==> src/rtl/cache_pkg.sv <==
// Shared types and constants for the I/D cache memory arbiter.
package cache_pkg;

    localparam int ADDR_W      = 16;
    localparam int DATA_W      = 16;
    localparam int MEM_LAT_DEF = 4;
    localparam int CNT_W       = 3;

    typedef enum logic [1:0] {
        ST_IDLE   = 2'd0,
        ST_I_FILL = 2'd1,
        ST_D_FILL = 2'd2,
        ST_DRAIN  = 2'd3
    } arb_state_e;

    localparam logic OWNER_I = 1'b0;
    localparam logic OWNER_D = 1'b1;

endpackage

==> src/rtl/inflight_ctr.sv <==
// Up/down counter of outstanding memory reads; a decrement at zero is dropped.
module inflight_ctr
    import cache_pkg::*;
#(
    parameter int MAX = MEM_LAT_DEF
) (
    input  logic clk,
    input  logic rst,
    input  logic inc_i,
    input  logic dec_i,
    output logic zero_o,
    output logic nxt_zero_o
);

    logic [CNT_W-1:0] cnt_q;
    logic [CNT_W-1:0] cnt_d;
    logic             dec_eff;

    assign dec_eff = dec_i && (cnt_q != '0);

    always_comb begin
        cnt_d = cnt_q;
        if (inc_i && !dec_eff) begin
            cnt_d = cnt_q + 1'b1;
        end else if (!inc_i && dec_eff) begin
            cnt_d = cnt_q - 1'b1;
        end
    end

    always_ff @(posedge clk) begin
        if (rst) begin
            cnt_q <= '0;
        end else begin
            cnt_q <= cnt_d;
        end
    end

    // More reads in flight than the memory latency allows means the requester misbehaved.
    always_ff @(posedge clk) begin
        if (!rst && inc_i && !dec_eff) begin
            assert (cnt_q < CNT_W'(MAX));
        end
    end

    assign zero_o     = (cnt_q == '0);
    assign nxt_zero_o = (cnt_d == '0);

endmodule

==> src/rtl/cache_mem_arbiter.sv <==
// Arbitrates one memory port between I-cache fills, D-cache fills and D-side write-through stores.
module cache_mem_arbiter
    import cache_pkg::*;
#(
    parameter int MEM_LAT = MEM_LAT_DEF
) (
    input  logic              clk,
    input  logic              rst,
    input  logic              i_req,
    input  logic              i_rd,
    input  logic [ADDR_W-1:0] i_addr,
    input  logic              d_req,
    input  logic              d_rd,
    input  logic [ADDR_W-1:0] d_addr,
    input  logic              d_wr,
    input  logic [ADDR_W-1:0] d_wr_addr,
    input  logic [DATA_W-1:0] d_wr_data,
    input  logic [DATA_W-1:0] mem_rdata,
    input  logic              mem_data_valid,
    output logic              mem_en,
    output logic              mem_wr,
    output logic [ADDR_W-1:0] mem_addr,
    output logic [DATA_W-1:0] mem_wdata,
    output logic              i_grant,
    output logic              d_grant,
    output logic              i_data_valid,
    output logic              d_data_valid,
    output logic [DATA_W-1:0] fill_data,
    output logic              d_wr_stall
);

    arb_state_e state_q;
    arb_state_e state_d;
    logic       last_owner_q;
    logic       last_owner_d;

    logic              rd_issue;
    logic              wr_issue;
    logic [ADDR_W-1:0] rd_addr;
    logic              owner_i;
    logic              owner_d;
    logic              cnt_zero;
    logic              cnt_nxt_zero;
    logic              valid_route;

    inflight_ctr #(
        .MAX (MEM_LAT)
    ) u_inflight_ctr (
        .clk        (clk),
        .rst        (rst),
        .inc_i      (rd_issue),
        .dec_i      (mem_data_valid),
        .zero_o     (cnt_zero),
        .nxt_zero_o (cnt_nxt_zero)
    );

    // A read is issued only while its requester still owns the port and holds req.
    assign rd_issue = !rst && (((state_q == ST_I_FILL) && i_req && i_rd) ||
                               ((state_q == ST_D_FILL) && d_req && d_rd));
    assign rd_addr  = (state_q == ST_I_FILL) ? i_addr : d_addr;
    assign wr_issue = !rst && (state_q == ST_IDLE) && d_wr;

    always_comb begin
        state_d      = state_q;
        last_owner_d = last_owner_q;
        case (state_q)
            ST_IDLE: begin
                if (d_wr) begin
                    state_d = ST_IDLE;
                end else if (i_req && d_req) begin
                    state_d = (last_owner_q == OWNER_D) ? ST_I_FILL : ST_D_FILL;
                end else if (i_req) begin
                    state_d = ST_I_FILL;
                end else if (d_req) begin
                    state_d = ST_D_FILL;
                end
            end
            ST_I_FILL: begin
                if (!i_req) begin
                    last_owner_d = OWNER_I;
                    state_d      = cnt_nxt_zero ? ST_IDLE : ST_DRAIN;
                end
            end
            ST_D_FILL: begin
                if (!d_req) begin
                    last_owner_d = OWNER_D;
                    state_d      = cnt_nxt_zero ? ST_IDLE : ST_DRAIN;
                end
            end
            ST_DRAIN: begin
                if (cnt_nxt_zero) begin
                    state_d = ST_IDLE;
                end
            end
            default: state_d = ST_IDLE;
        endcase
    end

    always_ff @(posedge clk) begin
        if (rst) begin
            state_q      <= ST_IDLE;
            last_owner_q <= OWNER_D;
        end else begin
            state_q      <= state_d;
            last_owner_q <= last_owner_d;
        end
    end

    // In DRAIN the owner is whoever just left the fill state.
    assign owner_i = (state_q == ST_I_FILL) || ((state_q == ST_DRAIN) && (last_owner_q == OWNER_I));
    assign owner_d = (state_q == ST_D_FILL) || ((state_q == ST_DRAIN) && (last_owner_q == OWNER_D));

    assign valid_route  = !rst && mem_data_valid && !cnt_zero;
    assign i_grant      = !rst && owner_i;
    assign d_grant      = !rst && owner_d;
    assign i_data_valid = valid_route && owner_i;
    assign d_data_valid = valid_route && owner_d;
    assign fill_data    = mem_rdata;

    assign d_wr_stall = !rst && d_wr && (state_q != ST_IDLE);
    assign mem_en     = rd_issue || wr_issue;
    assign mem_wr     = wr_issue;
    assign mem_addr   = wr_issue ? d_wr_addr : (rd_issue ? rd_addr : '0);
    assign mem_wdata  = wr_issue ? d_wr_data : '0;

endmodule
==> config.mk <==
export PLATFORM = ihp-sg13g2
export DESIGN_NAME = cache_mem_arbiter
export DESIGN_NICKNAME = d
export VERILOG_FILES = /design/src/rtl/cache_pkg.sv /design/src/rtl/inflight_ctr.sv /design/src/rtl/cache_mem_arbiter.sv
export SDC_FILE = /design/constraint.sdc
export NUM_CORES = 1
export LEC_CHECK = 0
export CELL_PAD_IN_SITES_DETAIL_PLACEMENT = 0
export CELL_PAD_IN_SITES_GLOBAL_PLACEMENT = 1
export CORE_MARGIN = 25
export CORE_UTILIZATION = 37
export CTS_CLUSTER_SIZE = 4
export DETAILED_ROUTE_END_ITERATION = 6
export DONT_BUFFER_PORTS = 1
export GPL_ROUTABILITY_DRIVEN = 0
export PLACE_DENSITY_LB_ADDON = 0.1
export SETUP_SLACK_MARGIN = 0.4
export SYNTH_ARGS = -nofsm -noshare
export SYNTH_HDL_FRONTEND = slang
export SYNTH_SLANG_ARGS = --single-unit
==> constraint.sdc <==
create_clock -name clk -period 1.1 [get_ports clk]
set_input_delay 0.11 -clock clk [delete_from_list [all_inputs] [get_ports clk]]
set_output_delay 0.11 -clock clk [all_outputs]
set_load 0.02 [all_outputs]
* Yosys cells after proc, flatten, opt, wreduce, memory -nomap -nowiden
Cells that the tools add are included.
Widths: inputs -> output; s select.
** Word-level totals
- Register bits :: 6
- Bits in latches :: 0
- Bits in writable memories :: 0
- ROM bits :: 0
- Input bits :: 88
- Word-level logic and storage cells :: 69
- Memories :: 0
** Cells by class
- $add $sub $neg :: 2
- Multiply operators :: 0
- Div/mod/pow operators :: 0
- Order comparisons :: 0
- Eq/ne operators :: 7
- Shift operators :: 0
- Multiplexer cells :: 19
- Bitwise logic cells :: 1
- Reduce and logical (&&, ||, !) cells :: 37
** Operator list (number)
- $mux 16 :: 4
- $logic_and 1x1->1 :: 21
- $mux 2 :: 9
- $pmux 2 s4 :: 1
- $logic_not 3->1 :: 2
- $mux 3 :: 2
- $ne 2x2->1 const B :: 3
- $ne 5x4->1 const B :: 1
- $eq 2x2->1 const B :: 2
- $logic_not 1->1 :: 4
- $logic_or 1x1->1 :: 4
- $reduce_and 4->1 :: 1
- $reduce_bool 2->1 :: 2
- $add 3x1->3 const B :: 1
- $reduce_and 3->1 :: 1
- $reduce_bool 3->1 :: 1
- $sub 3x1->3 const B :: 1
- $eq 2x1->1 const B :: 1
- $logic_not 2->1 :: 1
- $mux 1 :: 2
- $pmux 1 s2 :: 1
- $not 1->1 :: 1

* Logic depth before layout (Yosys ltp)
Gate-level depths: netlist of the first run.
- Word-level depth :: 13
- Gate-level depth with buffers :: 7
- Depth with buffers taken out :: 5

* By module
From an unflattened synthesis of the first run, not the netlist that was laid out.
** Unflattened totals
- Cell total of the unflattened synthesis :: 182
- Area total of the unflattened synthesis :: 1921.4 um^2
** Modules (own cells, without submodules)
- cache_mem_arbiter :: instances 1, cells an instance 152, area an instance 1531.4 um^2, sequential area each 147.0 um^2
- inflight_ctr :: instances 1, cells an instance 30, area an instance 390.1 um^2, sequential area each 147.0 um^2

* Least setup slack after synthesis of the first run
OpenSTA, ideal clock, no wires.
- Kind :: register to register
- Start point :: reg state_q[1]
- End point :: reg state_q[1]
- Data arrival time :: 0.918 ns
- Required time :: 0.962 ns
- Setup slack :: 0.044 ns
- Stages on the path, launching flop included :: 6
- Buffers on the path :: 1
- Clock period less this slack :: 1.056 ns
- Cell sequence :: dfrbpq_1 buf_8 mux2_2 nor2_2 mux2_1 a221oi_1
** On the way
- Cells in the longest elaborated chain, start to end :: 13
- Elaborated cells between the ends (all ways) :: 25
** RTL lines
- start, declared :: line cache_mem_arbiter.sv:32 : arb_state_e state_q;
- start signal, assigned :: line cache_mem_arbiter.sv:104 : state_q <= state_d;
- $eq 2x1->1 / $eq 2x2->1 (equally long branches) :: line cache_mem_arbiter.sv:58, cache_mem_arbiter.sv:66, cache_mem_arbiter.sv:59
- $logic_and 1x1->1, on equally long branches (2 in series) :: line cache_mem_arbiter.sv:58, cache_mem_arbiter.sv:59
- $logic_or 1x1->1 :: line cache_mem_arbiter.sv:58 : assign rd_issue = !rst && (((state_q == ST_I_FILL) && i_req && i_rd) ||
- $logic_and 1x1->1 :: line cache_mem_arbiter.sv:58
- $logic_not 1->1 :: line inflight_ctr.sv:25 : end else if (!inc_i && dec_eff) begin
- $logic_and 1x1->1 :: line inflight_ctr.sv:25
- $mux 3 :: line inflight_ctr.sv:25
- $mux 3 :: line inflight_ctr.sv:23 : if (inc_i && !dec_eff) begin
- $logic_not 3->1 :: line inflight_ctr.sv:46 : assign nxt_zero_o = (cnt_d == '0);
- $mux 2 :: line cache_mem_arbiter.sv:81, cache_mem_arbiter.sv:87
- $mux 2, on equally long branches :: line cache_mem_arbiter.sv:85, cache_mem_arbiter.sv:79
- $pmux 2 s4 :: line cache_mem_arbiter.sv:66 : case (state_q)
Several ways; a longest one is shown, not always the timed one. The select of a mux whose other input is x is not followed.
A chain may end at the register's enable or synchronous reset.

* Final worst setup path of the first run
- Start point :: reg state_q[0]
- End point :: out mem_addr[5]
** On the way
- Cells in the longest elaborated chain, start to end :: 7
- Elaborated cells between the ends (all ways) :: 14
** RTL lines
- $eq 2x1->1 / $eq 2x2->1 (equally long branches) :: line cache_mem_arbiter.sv:58, cache_mem_arbiter.sv:60, cache_mem_arbiter.sv:59
- $logic_and 1x1->1, on equally long branches (2 in series) :: line cache_mem_arbiter.sv:58, cache_mem_arbiter.sv:59
- $logic_or 1x1->1 :: line cache_mem_arbiter.sv:58
- $logic_and 1x1->1 :: line cache_mem_arbiter.sv:58
- $mux 16 :: line cache_mem_arbiter.sv:123 : assign mem_addr = wr_issue ? d_wr_addr : (rd_issue ? rd_addr : '0);
- $mux 16 (*) :: line cache_mem_arbiter.sv:123
- end, declared :: line cache_mem_arbiter.sv:22 : output logic [ADDR_W-1:0] mem_addr,
Every way passes the cells marked *; elsewhere a longest branch is shown, timed or not.

==> impl_metrics.ini, run 1 <==
[global_routing]
maximum_number_of_pins_on_one_net_before_global_route_repair = 9
grt_util_all_layers_pct = 5.70
grt_pass1_wl_um = 9000
grt_antenna_before_repair = 0
via_count_of_the_first_global_routing_pass = 1103
global_route.overflow_total = 0

[timing]
clock-skew-final_ps = 1.25
drv_fanout = 0
slew_headroom_pct = 92.7
worst_pin_slew_ps = 184
setup_tns_ps = -49.0
hold_violations = 0
fmax_mhz = 901
rsz_0062_raised_after_global_routing = yes
timing.final.crit_share_pct = 101
report.final.setup_viol = 7
worst_slack_ps = -9.88
final.min_clock_period_ps = 1110
slew_violations = 0

[synthesis]
synth_top_area_cell = mux2_1
synth_comb_area_leader = simple AND/OR/NAND/NOR gates
synthDistinctLibCells = 30
synthesis.instances = 159
synthSimpleGateAreaFrac_pct = 26.9
synthFlopType = dfrbpq_1
syn_area_um2 = 1870
synth_xor_xnor_area_share_pct = 1.55
multiplexer_area_fraction_after_synthesis_pct = 18.5
synth_commonest_cells = inv_1, and2_1, mux2_1
yosys.area.top_type_share_pct = 17.4
yosys.cell_count.top_type = inv_1
synth_top_cells_by_area = mux2_1, dfrbpq_1, a22oi_1, and2_1, buf_1
synth-compound-area-share_pct = 17.6
synth_warnings = 1
ys_seq_area_share_pct = 15.7
postSynthRegisterBits = 6
syn-mean-instance-area_um2 = 11.8

[status]
result_of_the_run = finished with violations
violations = setup timing

[drt]
routed_len_inst_um = 37.4
detail_route.iter0.violations = 55
viasPerCell = 6.04
antenna_violating_nets_post_route = 0
route.detailed.drc = 0
dr.pass1.iters = 4
detailroute.via_count = 1063
drt-total-wl_um = 6590

[floorplan]
die_x_um = 121
die_height_um = 121
core_area_um2 = 4800
die_area_um2 = 14700
std_cell_rows = 18
floorplan.tapcells = 0
num_io_pins = 143
floorplan.initialDensity_pct = 39.0

[placement]
placed_wire_length_estimate_after_detailed_placement_um = 5740
place_area_um2 = 1870
io_buffers = 0

[cts]
clockRootBuffer = buf_4
clkSinkCount = 6
cts_max_path_buffers = 2
clkLatencyLatePin_ps = 150
path_clk_slew_ps = 30
tritoncts = built
tritoncts.num_buffers = 3
h-tree-depth = 1

[worst_hold_path]
hp-start = rst
hold_path.class = in2reg
hold_depth = 1
timing.hold.worst_endpoint = u_inflight_ctr.cnt_q[0]$_SDFF_PP0_

[worst_setup_path]
crit_chain = nand3b_1 > mux2_2 > nor2_2 > buf_2 > buf_8 > a22oi_1 > inv_2
timing.critical_path.required_ps = 990
setup.reg_to_reg.worst_slack_ps = 20
critical_path.endpoint_type = output pin
path_max_fanout = 8
path_class = reg2out
critical_path_arrival_ps = 1000
setup.worst_path.start_class = flop
setup.worst_path.start = state_q[0]$_SDFFE_PP0P_
worstReg2RegEnd = u_inflight_ctr.cnt_q[1]$_SDFF_PP0_
timing.critical_path.slowest_cell_delay_ps = 190
critical_path.slowest_cell = dfrbpq_2
rr_startpoint = state_q[0]$_SDFFE_PP0P_
r2r_cells = 7

[pwr]
vdd_ir_drop_max_mv = 4.17
clkPwrFrac_pct = 12.3
power.combinational.fraction_pct = 58.4
p_leak_nw = 173
internal_power_mw = 0.863
total_switching_power_mw = 0.454
swShare_pct = 34.5
power_density_over_the_cells_nw_per_um2 = 583
power.sequential.fraction_pct = 29.4

[cells_and_area]
final_layout_size_suffix_gt1_share_pct = 41.5
nNetsFinal = 265
fillerInstances = 311
synthToLayoutAreaGrowth_pct = 20.5
post_route_cell_area_um2 = 2260
diodes = 0
utilization_pct = 47.1

[job]
max_capacitance_violation_total = 0
## worst max-delay path: cells and delay by family, from the launching register on
kind | cells | cell delay (ps)
buf+inv | 3 | 250
flops | 1 | 190
simple gates | 2 | 190
mux | 1 | 150
compound gates | 1 | 70
## placed cells by master (no fill, tap or decap), types with 4 or more instances in the layout
cell / instances
nor2_2: 4
and2_2: 16
a22oi_1: 17
nor2_1: 5
inv_2: 17
mux2_1: 18
nor3_2: 4
a21oi_1: 7
buf_4: 7
buf_1: 15
tiehi: 6
inv_1: 4
buf_8: 10
o21ai_1: 4
dfrbpq_2: 5
nand2b_1: 4
## registers in the layout, indices dropped and copies added, names as in the netlist
name                  cells
last_owner_q              1
state_q                   2
u_inflight_ctr.cnt_q      3
## power by group through the flow
stage / combinational, mW / clock (mW) / sequential (mW)
floorplan: 0.578 / 0 / 0.386
global placement: 0.605 / 0 / 0.395
detailed placement: 0.604 / 0 / 0.399
CTS: 0.733 / 0.166 / 0.386
global route: 0.848 / 0.174 / 0.392
finish: 0.769 / 0.161 / 0.387
## kinds of logic after synthesis
family	count (synthesis)
other	1
and+or+nand+nor	55
buffers and inverters	44
muxes	19
xor gates and xnor gates	2
AOI/OAI and AO/OA	32
DFF	6
## how the worst max path moves through the flow
stage	to	slack (ps)
after global placement	state_q[1]$_SDFFE_PP0P_	30
final	mem_addr[5]	-10
after detailed placement	mem_addr[9]	10
after global routing	mem_addr[5]	-90
after floorplan	state_q[1]$_SDFFE_PP0P_	50
after CTS	mem_addr[4]	10
## timing repair
action / 4_1_cts / 5_1_grt
endpoints found under the setup margin: 45 / 45
hold buffers: 0 / 0
setup buffers: 12 / 3
pin swaps: 15 / 6
gates resized for setup: 40 / 10
## layout make-up
class	instances	area [um2]	area share, %
tie	6	43.5	1.93
multi-input combinational	108	1290	57.3
sequential	6	303	13.4
timing repair buffer	31	423	18.7
clock buffer	4	50.8	2.25
inverter	21	145	6.43
## routing by layer
layer   vias to the layer above  track usage, %  routed length [um]
Metal1                      553               -                   -
Metal5                        -               0                   0
Metal3                       23            9.88                3380
Metal2                      487            13.1                3130
Metal4                        0           0.196                  80
## stage by stage
stage	hold slack, ps	worst slack, ps	std cells	power, mW
2_1_floorplan	166	52.9	164	0.964
3_3_place_gp	173	32.7	157	1.00
3_5_place_dp	171	12.7	157	1.00
4_1_cts	4.24	14.6	173	1.28
5_1_grt	9.69	-92.6	176	1.41
6_report	9.25	-9.88	176	1.32
Power figures use the tool's default switching activity.
==> run 2, diff against run 1 <==
--- a/config.mk
+++ b/config.mk
@@ -13,6 +13,7 @@
 export DETAILED_ROUTE_END_ITERATION = 6
 export DONT_BUFFER_PORTS = 1
 export GPL_ROUTABILITY_DRIVEN = 0
+export GPL_TIMING_DRIVEN = 0
 export PLACE_DENSITY_LB_ADDON = 0.1
 export SETUP_SLACK_MARGIN = 0.4
 export SYNTH_ARGS = -nofsm -noshare
==> run 2 against run 1 <==
  * The flow finishes with violations (hold timing, setup timing)
  * Global-route usage rose by 1.1 points
  * Wire length grew 25%
  * Critical path depth is 3 higher
  * Via count is 11% higher
  * Final area up 32%
  * Count of clock-buffer cells in the layout stayed put
  * Sequential cell count unchanged
  * Critical path type unchanged
  * Largest cell class unchanged
  * Highest routed layer unchanged
==> impl_metrics.ini, run 2 (same netlist as run 1, synthesis figures left out) <==
[worst_setup_path]
critical_path_arrival_ps = 1200
timing.critical_path.slowest_cell_delay_ps = 190
timing.critical_path.required_ps = 990
cp_common_cell = buf_1
cp_num_buf_inv = 7
instance_count_on_the_critical_path = 10
critical_path.slowest_cell = dfrbpq_2
path_max_fanout = 2
worst_path_dominant_cell_family = buffers and inverters
setup.worst_path.start_class = flop
crit_chain = buf_8 > buf_16 > mux2_2 > nor2_2 > buf_1 > buf_1 > buf_1 > buf_1 > a22oi_1 > inv_2
critical_path.endpoint_type = output pin
r2r_cells = 9
path_class = reg2out

[status]
violations = hold timing, setup timing
result_of_the_run = finished with violations

[drt]
detailroute.via_count = 1177
routed-wl-metal3_um = 4000
detail_route.iter0.violations = 83
viasPerCell = 5.80
dr.pass1.iters = 3
route.detailed.drc = 0
routed-wl-metal4_um = 32
drt-total-wl_um = 8210
metal2_length_um = 4170
antenna_violating_nets_post_route = 0
routed_len_inst_um = 40.4

[cells_and_area]
post_route_cell_area_um2 = 2990
diodes = 0
largest_register_ff_count = 3
nNetsFinal = 292
layout_top_registers = u_inflight_ctr.cnt_q (3), state_q (2), last_owner_q (1)
area.sequential_um2 = 301
multi_input_comb_area_um2 = 1310
max_flop_register = u_inflight_ctr.cnt_q
fillerInstances = 247
layoutNonFillerInstCount = 203
synthToLayoutAreaGrowth_pct = 59.4
final_common_cell = buf_1
final_layout_size_suffix_gt1_share_pct = 44.3
final_cell_mix = buf_1, mux2_1, and2_2, a22oi_1, inv_2
utilization_pct = 62.2

[floorplan]
num_io_pins = 143
floorplan.initialDensity_pct = 39.0
floorplan.tapcells = 0
die_area_um2 = 14700
std_cell_rows = 18
die_x_um = 121
core_area_um2 = 4800
die_height_um = 121

[cts]
clkLatencyLatePin_ps = 160
h-tree-depth = 1
cts_max_path_buffers = 2
tritoncts.num_buffers = 3
clkSinkCount = 6
tritoncts = built
path_clk_slew_ps = 40
clockRootBuffer = buf_4

[worst_hold_path]
hold_path.class = in2reg
hold_depth = 1

[global_routing]
via_count_of_the_first_global_routing_pass = 1220
grt_antenna_before_repair = 0
grt_util_all_layers_pct = 6.84
maximum_number_of_pins_on_one_net_before_global_route_repair = 9
global_route.overflow_total = 0
grt_pass1_wl_um = 10500

[pwr]
fin_total_pwr_mw = 1.70
p_leak_nw = 149
vdd_ir_drop_max_mv = 5.20
power_density_over_the_cells_nw_per_um2 = 569

[timing]
final.min_clock_period_ps = 1310
rsz_0062_raised_after_global_routing = yes
hold_violations = 1
slew_violations = 0
whs_ps = -2.39
clock-skew-final_ps = 1.58
worst_slack_ps = -215
report.final.setup_viol = 40
setup_tns_ps = -5390
timing.final.crit_share_pct = 120
worst_pin_slew_ps = 209
slew_headroom_pct = 91.7
fmax_mhz = 760
drv_fanout = 0

[placement]
io_buffers = 0
placedCellCount = 172
placed_wire_length_estimate_after_detailed_placement_um = 6560
place_area_um2 = 2050
pre_cts_slack_ps = -506

[job]
max_capacitance_violation_total = 0
==> run 2: cell types whose count changed in the layout (fill, tap and decap cells not counted), sizes merged <==
cell	previous run	this run
buf	35	61
dlygate4sd3	0	1
==> run 2: path summary, 6_finish.rpt <==
kind	start	endpoint	slack, ps
max	state_q[1]$_SDFFE_PP0P_	mem_addr[2]	-210
min reg2reg	u_inflight_ctr.cnt_q[2]$_SDFF_PP0_	u_inflight_ctr.cnt_q[2]$_SDFF_PP0_	360
min	rst	u_inflight_ctr.cnt_q[0]$_SDFF_PP0_	-2
max reg2reg	state_q[1]$_SDFFE_PP0P_	state_q[0]$_SDFFE_PP0P_	-120
==> run 2: what timing repair did <==
| action | in CTS | in global routing |
|---|---|---|
| endpoints found under the hold margin | 0 | 1 |
| gates cloned | 0 | 0 |
| hold buffers | 0 | 1 |
| setup buffers | 19 | 7 |
| pin swaps | 24 | 27 |
| endpoints found under the setup margin | 45 | 45 |
| resized for setup | 65 | 23 |
==> run 2: final cells by class <==
cell class / instances / area share [%]
Multi-Input combinational cell: 108 / 43.9
Timing Repair Buffer: 35 / 26.7
Buffer: 23 / 10.9
Sequential cell: 6 / 10.1
Inverter: 21 / 5.28
Clock buffer: 4 / 1.70
Tie cell: 6 / 1.46
==> run 2: power by group <==
part / switching [mW] / internal, mW
Sequential: 0.0363 / 0.362
Combinational: 0.471 / 0.656
Clock: 0.0658 / 0.110
==> run 2: layer usage <==
metal | vias up | track usage [%] | part of all wire (%)
Metal1 | 611 | - | -
Metal2 | 556 | 16.2 | 51
Metal3 | 10 | 11.6 | 49
Metal4 | 0 | 0 | 0.39
Metal5 | - | 0 | 0
==> run 3, diff against run 2 <==
--- a/config.mk
+++ b/config.mk
@@ -7,6 +7,7 @@
 export LEC_CHECK = 0
 export CELL_PAD_IN_SITES_DETAIL_PLACEMENT = 0
 export CELL_PAD_IN_SITES_GLOBAL_PLACEMENT = 1
+export CORE_ASPECT_RATIO = 0.9
 export CORE_MARGIN = 25
 export CORE_UTILIZATION = 37
 export CTS_CLUSTER_SIZE = 4
==> run 3 against run 2 <==
  * The flow finishes with violations (setup timing)
  * Fmax increased by 7.7%
  * Largest cell class unchanged
  * Global-route usage increased by 0.084 points
  * Setup slack gained 94 ps
  * Worst hold slack gained 11 ps
  * Combinational power about the same
  * Non-clock buffer count fell by 3
  * First-iteration DRC count fell by 14%
  * Clock skew grew 1.7 ps
  * Final area down 1.6%
  * Core utilization fell by 0.76 points
==> impl_metrics.ini, run 3 (same netlist as run 1, synthesis figures left out) <==
[cells_and_area]
final_common_cell = buf_1
synthToLayoutAreaGrowth_pct = 56.8
area.sequential_um2 = 301
max_flop_register = u_inflight_ctr.cnt_q
largest_register_ff_count = 3
final_layout_size_suffix_gt1_share_pct = 43.5
layout_top_registers = u_inflight_ctr.cnt_q (3), state_q (2), last_owner_q (1)
final_cell_mix = buf_1, mux2_1, a22oi_1
nNetsFinal = 289
multi_input_comb_area_um2 = 1320
diodes = 0
fillerInstances = 266

[worst_setup_path]
setup.reg_to_reg.worst_slack_ps = -40
crit_chain = buf_8 > buf_16 > mux2_2 > nor2_2 > buf_8 > buf_16 > buf_16 > a22oi_1 > inv_2
timing.critical_path.slowest_cell_delay_ps = 190
critical_path_arrival_ps = 1110
cp_num_buf_inv = 6
worst_path_dominant_cell_family = buffers and inverters
path_max_fanout = 8
path_class = reg2out
worstReg2RegEnd = u_inflight_ctr.cnt_q[1]$_SDFF_PP0_
cp_common_cell = buf_16
critical_path.slowest_cell = dfrbpq_1
critical_path.endpoint_type = output pin
timing.critical_path.required_ps = 990
setup.worst_path.start_class = flop
r2r_cells = 8
rr_startpoint = state_q[1]$_SDFFE_PP0P_

[worst_hold_path]
hold_path.class = in2reg
timing.hold.worst_endpoint = state_q[1]$_SDFFE_PP0P_
hold_depth = 1
hp-start = rst

[drt]
antenna_violating_nets_post_route = 0
dr.pass1.iters = 4
drt-total-wl_um = 7860
metal2_length_um = 4350
viasPerCell = 5.94
detail_route.iter0.violations = 71
routed-wl-metal3_um = 3340
detailroute.via_count = 1187
route.detailed.drc = 0
routed-wl-metal4_um = 174
routed_len_inst_um = 39.3

[timing]
worst_pin_slew_ps = 195
report.final.setup_viol = 35
drv_fanout = 0
fmax_mhz = 819
worst_slack_ps = -121
rsz_0062_raised_after_global_routing = yes
final.min_clock_period_ps = 1220
hold_violations = 0
slew_headroom_pct = 92.2
slew_violations = 0
timing.final.crit_share_pct = 111
clock-skew-final_ps = 3.28

[pwr]
p_leak_nw = 147
vdd_ir_drop_max_mv = 3.87
power_density_over_the_cells_nw_per_um2 = 563
fin_total_pwr_mw = 1.66

[floorplan]
num_io_pins = 143
die_height_um = 118
die_x_um = 125
core_area_um2 = 4780
std_cell_rows = 17
die_area_um2 = 14700
floorplan.initialDensity_pct = 39.2
floorplan.tapcells = 0

[global_routing]
grt_antenna_before_repair = 0
grt_pass1_wl_um = 10700
global_route.overflow_total = 0
grt_util_all_layers_pct = 6.93
via_count_of_the_first_global_routing_pass = 1236
maximum_number_of_pins_on_one_net_before_global_route_repair = 9

[cts]
clockRootBuffer = buf_4
path_clk_slew_ps = 30
h-tree-depth = 1
cts_max_path_buffers = 2
tritoncts = built
clkSinkCount = 6
tritoncts.num_buffers = 3
clkLatencyLatePin_ps = 160

[placement]
placed_wire_length_estimate_after_detailed_placement_um = 6740
pre_cts_slack_ps = -478
io_buffers = 0

[status]
violations = setup timing
result_of_the_run = finished with violations

[job]
max_capacitance_violation_total = 0
==> run 3: cell count changes in the layout (fill, tap and decap cells not counted), sizes merged <==
cell / before / now
buf: 61 / 58
==> run 3: final cells by class <==
cell class	count	area share (%)
Buffer	23	12.5
Clock buffer	4	1.73
Inverter	21	5.49
Multi-Input combinational cell	108	44.9
Sequential cell	6	10.2
Tie cell	6	1.48
Timing Repair Buffer	32	23.6
==> run 3: routing by layer <==
metal | GRT usage (%) | share of wire, % | vias up
Metal1 | - | - | 604
Metal3 | 10.7 | 42 | 21
Metal4 | 0.314 | 2.2 | 0
Metal2 | 17.5 | 55 | 562
Metal5 | 0 | 0 | -
==> run 3: worst register-to-register path, stage by stage, from the launching register on <==
cell	delay, ps
dfrbpq_1	190
buf_8	80
buf_16	70
mux2_2	180
buf_1	90
buf_8	80
nand3b_1	100
o21ai_1	60
mux2_1	180
==> run 3: power breakdown <==
group          switching (mW)  internal, mW  total (mW)
combinational           0.468         0.633        1.10
sequential             0.0257         0.361       0.386
clock                  0.0580         0.110       0.168
total                   0.552          1.10        1.66
==> run 3: worst max path at each step <==
stage	from	to	slack, ps	cells after the start
2_1_floorplan	state_q[1]$_SDFFE_PP0P_	state_q[1]$_SDFFE_PP0P_	50	5
3_5_place_dp	state_q[1]$_SDFFE_PP0P_	mem_addr[9]	-480	9
5_1_grt	state_q[1]$_SDFFE_PP0P_	mem_addr[6]	-180	9
6_report	state_q[1]$_SDFFE_PP0P_	mem_addr[6]	-120	9
3_3_place_gp	state_q[0]$_SDFFE_PP0P_	state_q[1]$_SDFFE_PP0P_	-90	5
4_1_cts	state_q[1]$_SDFFE_PP0P_	mem_addr[13]	-120	9
==> run 3: repair_timing <==
action,4_1_cts,5_1_grt
hold endpoints to repair,0,2
setup endpoints to repair,45,45
gates resized for setup,77,7
setup buffers,21,2
pin swaps,26,14
gates cloned,0,0
hold buffers,0,1
==> run 3: metrics by stage <==
step / std cells / hold slack, ps / utilization (%) / instance area (um2) / TNS, ps
6_report: 200 / 8.19 / 61.5 / 2940 / -2230
3_3_place_gp: 164 / 175 / 41.6 / 1990 / -604
5_1_grt: 200 / 3.69 / 61.5 / 2940 / -4230
2_1_floorplan: 164 / 166 / - / 1990 / 0
4_1_cts: 197 / 3.11 / 59.7 / 2850 / -2790
3_5_place_dp: 172 / 175 / 42.8 / 2050 / -9620
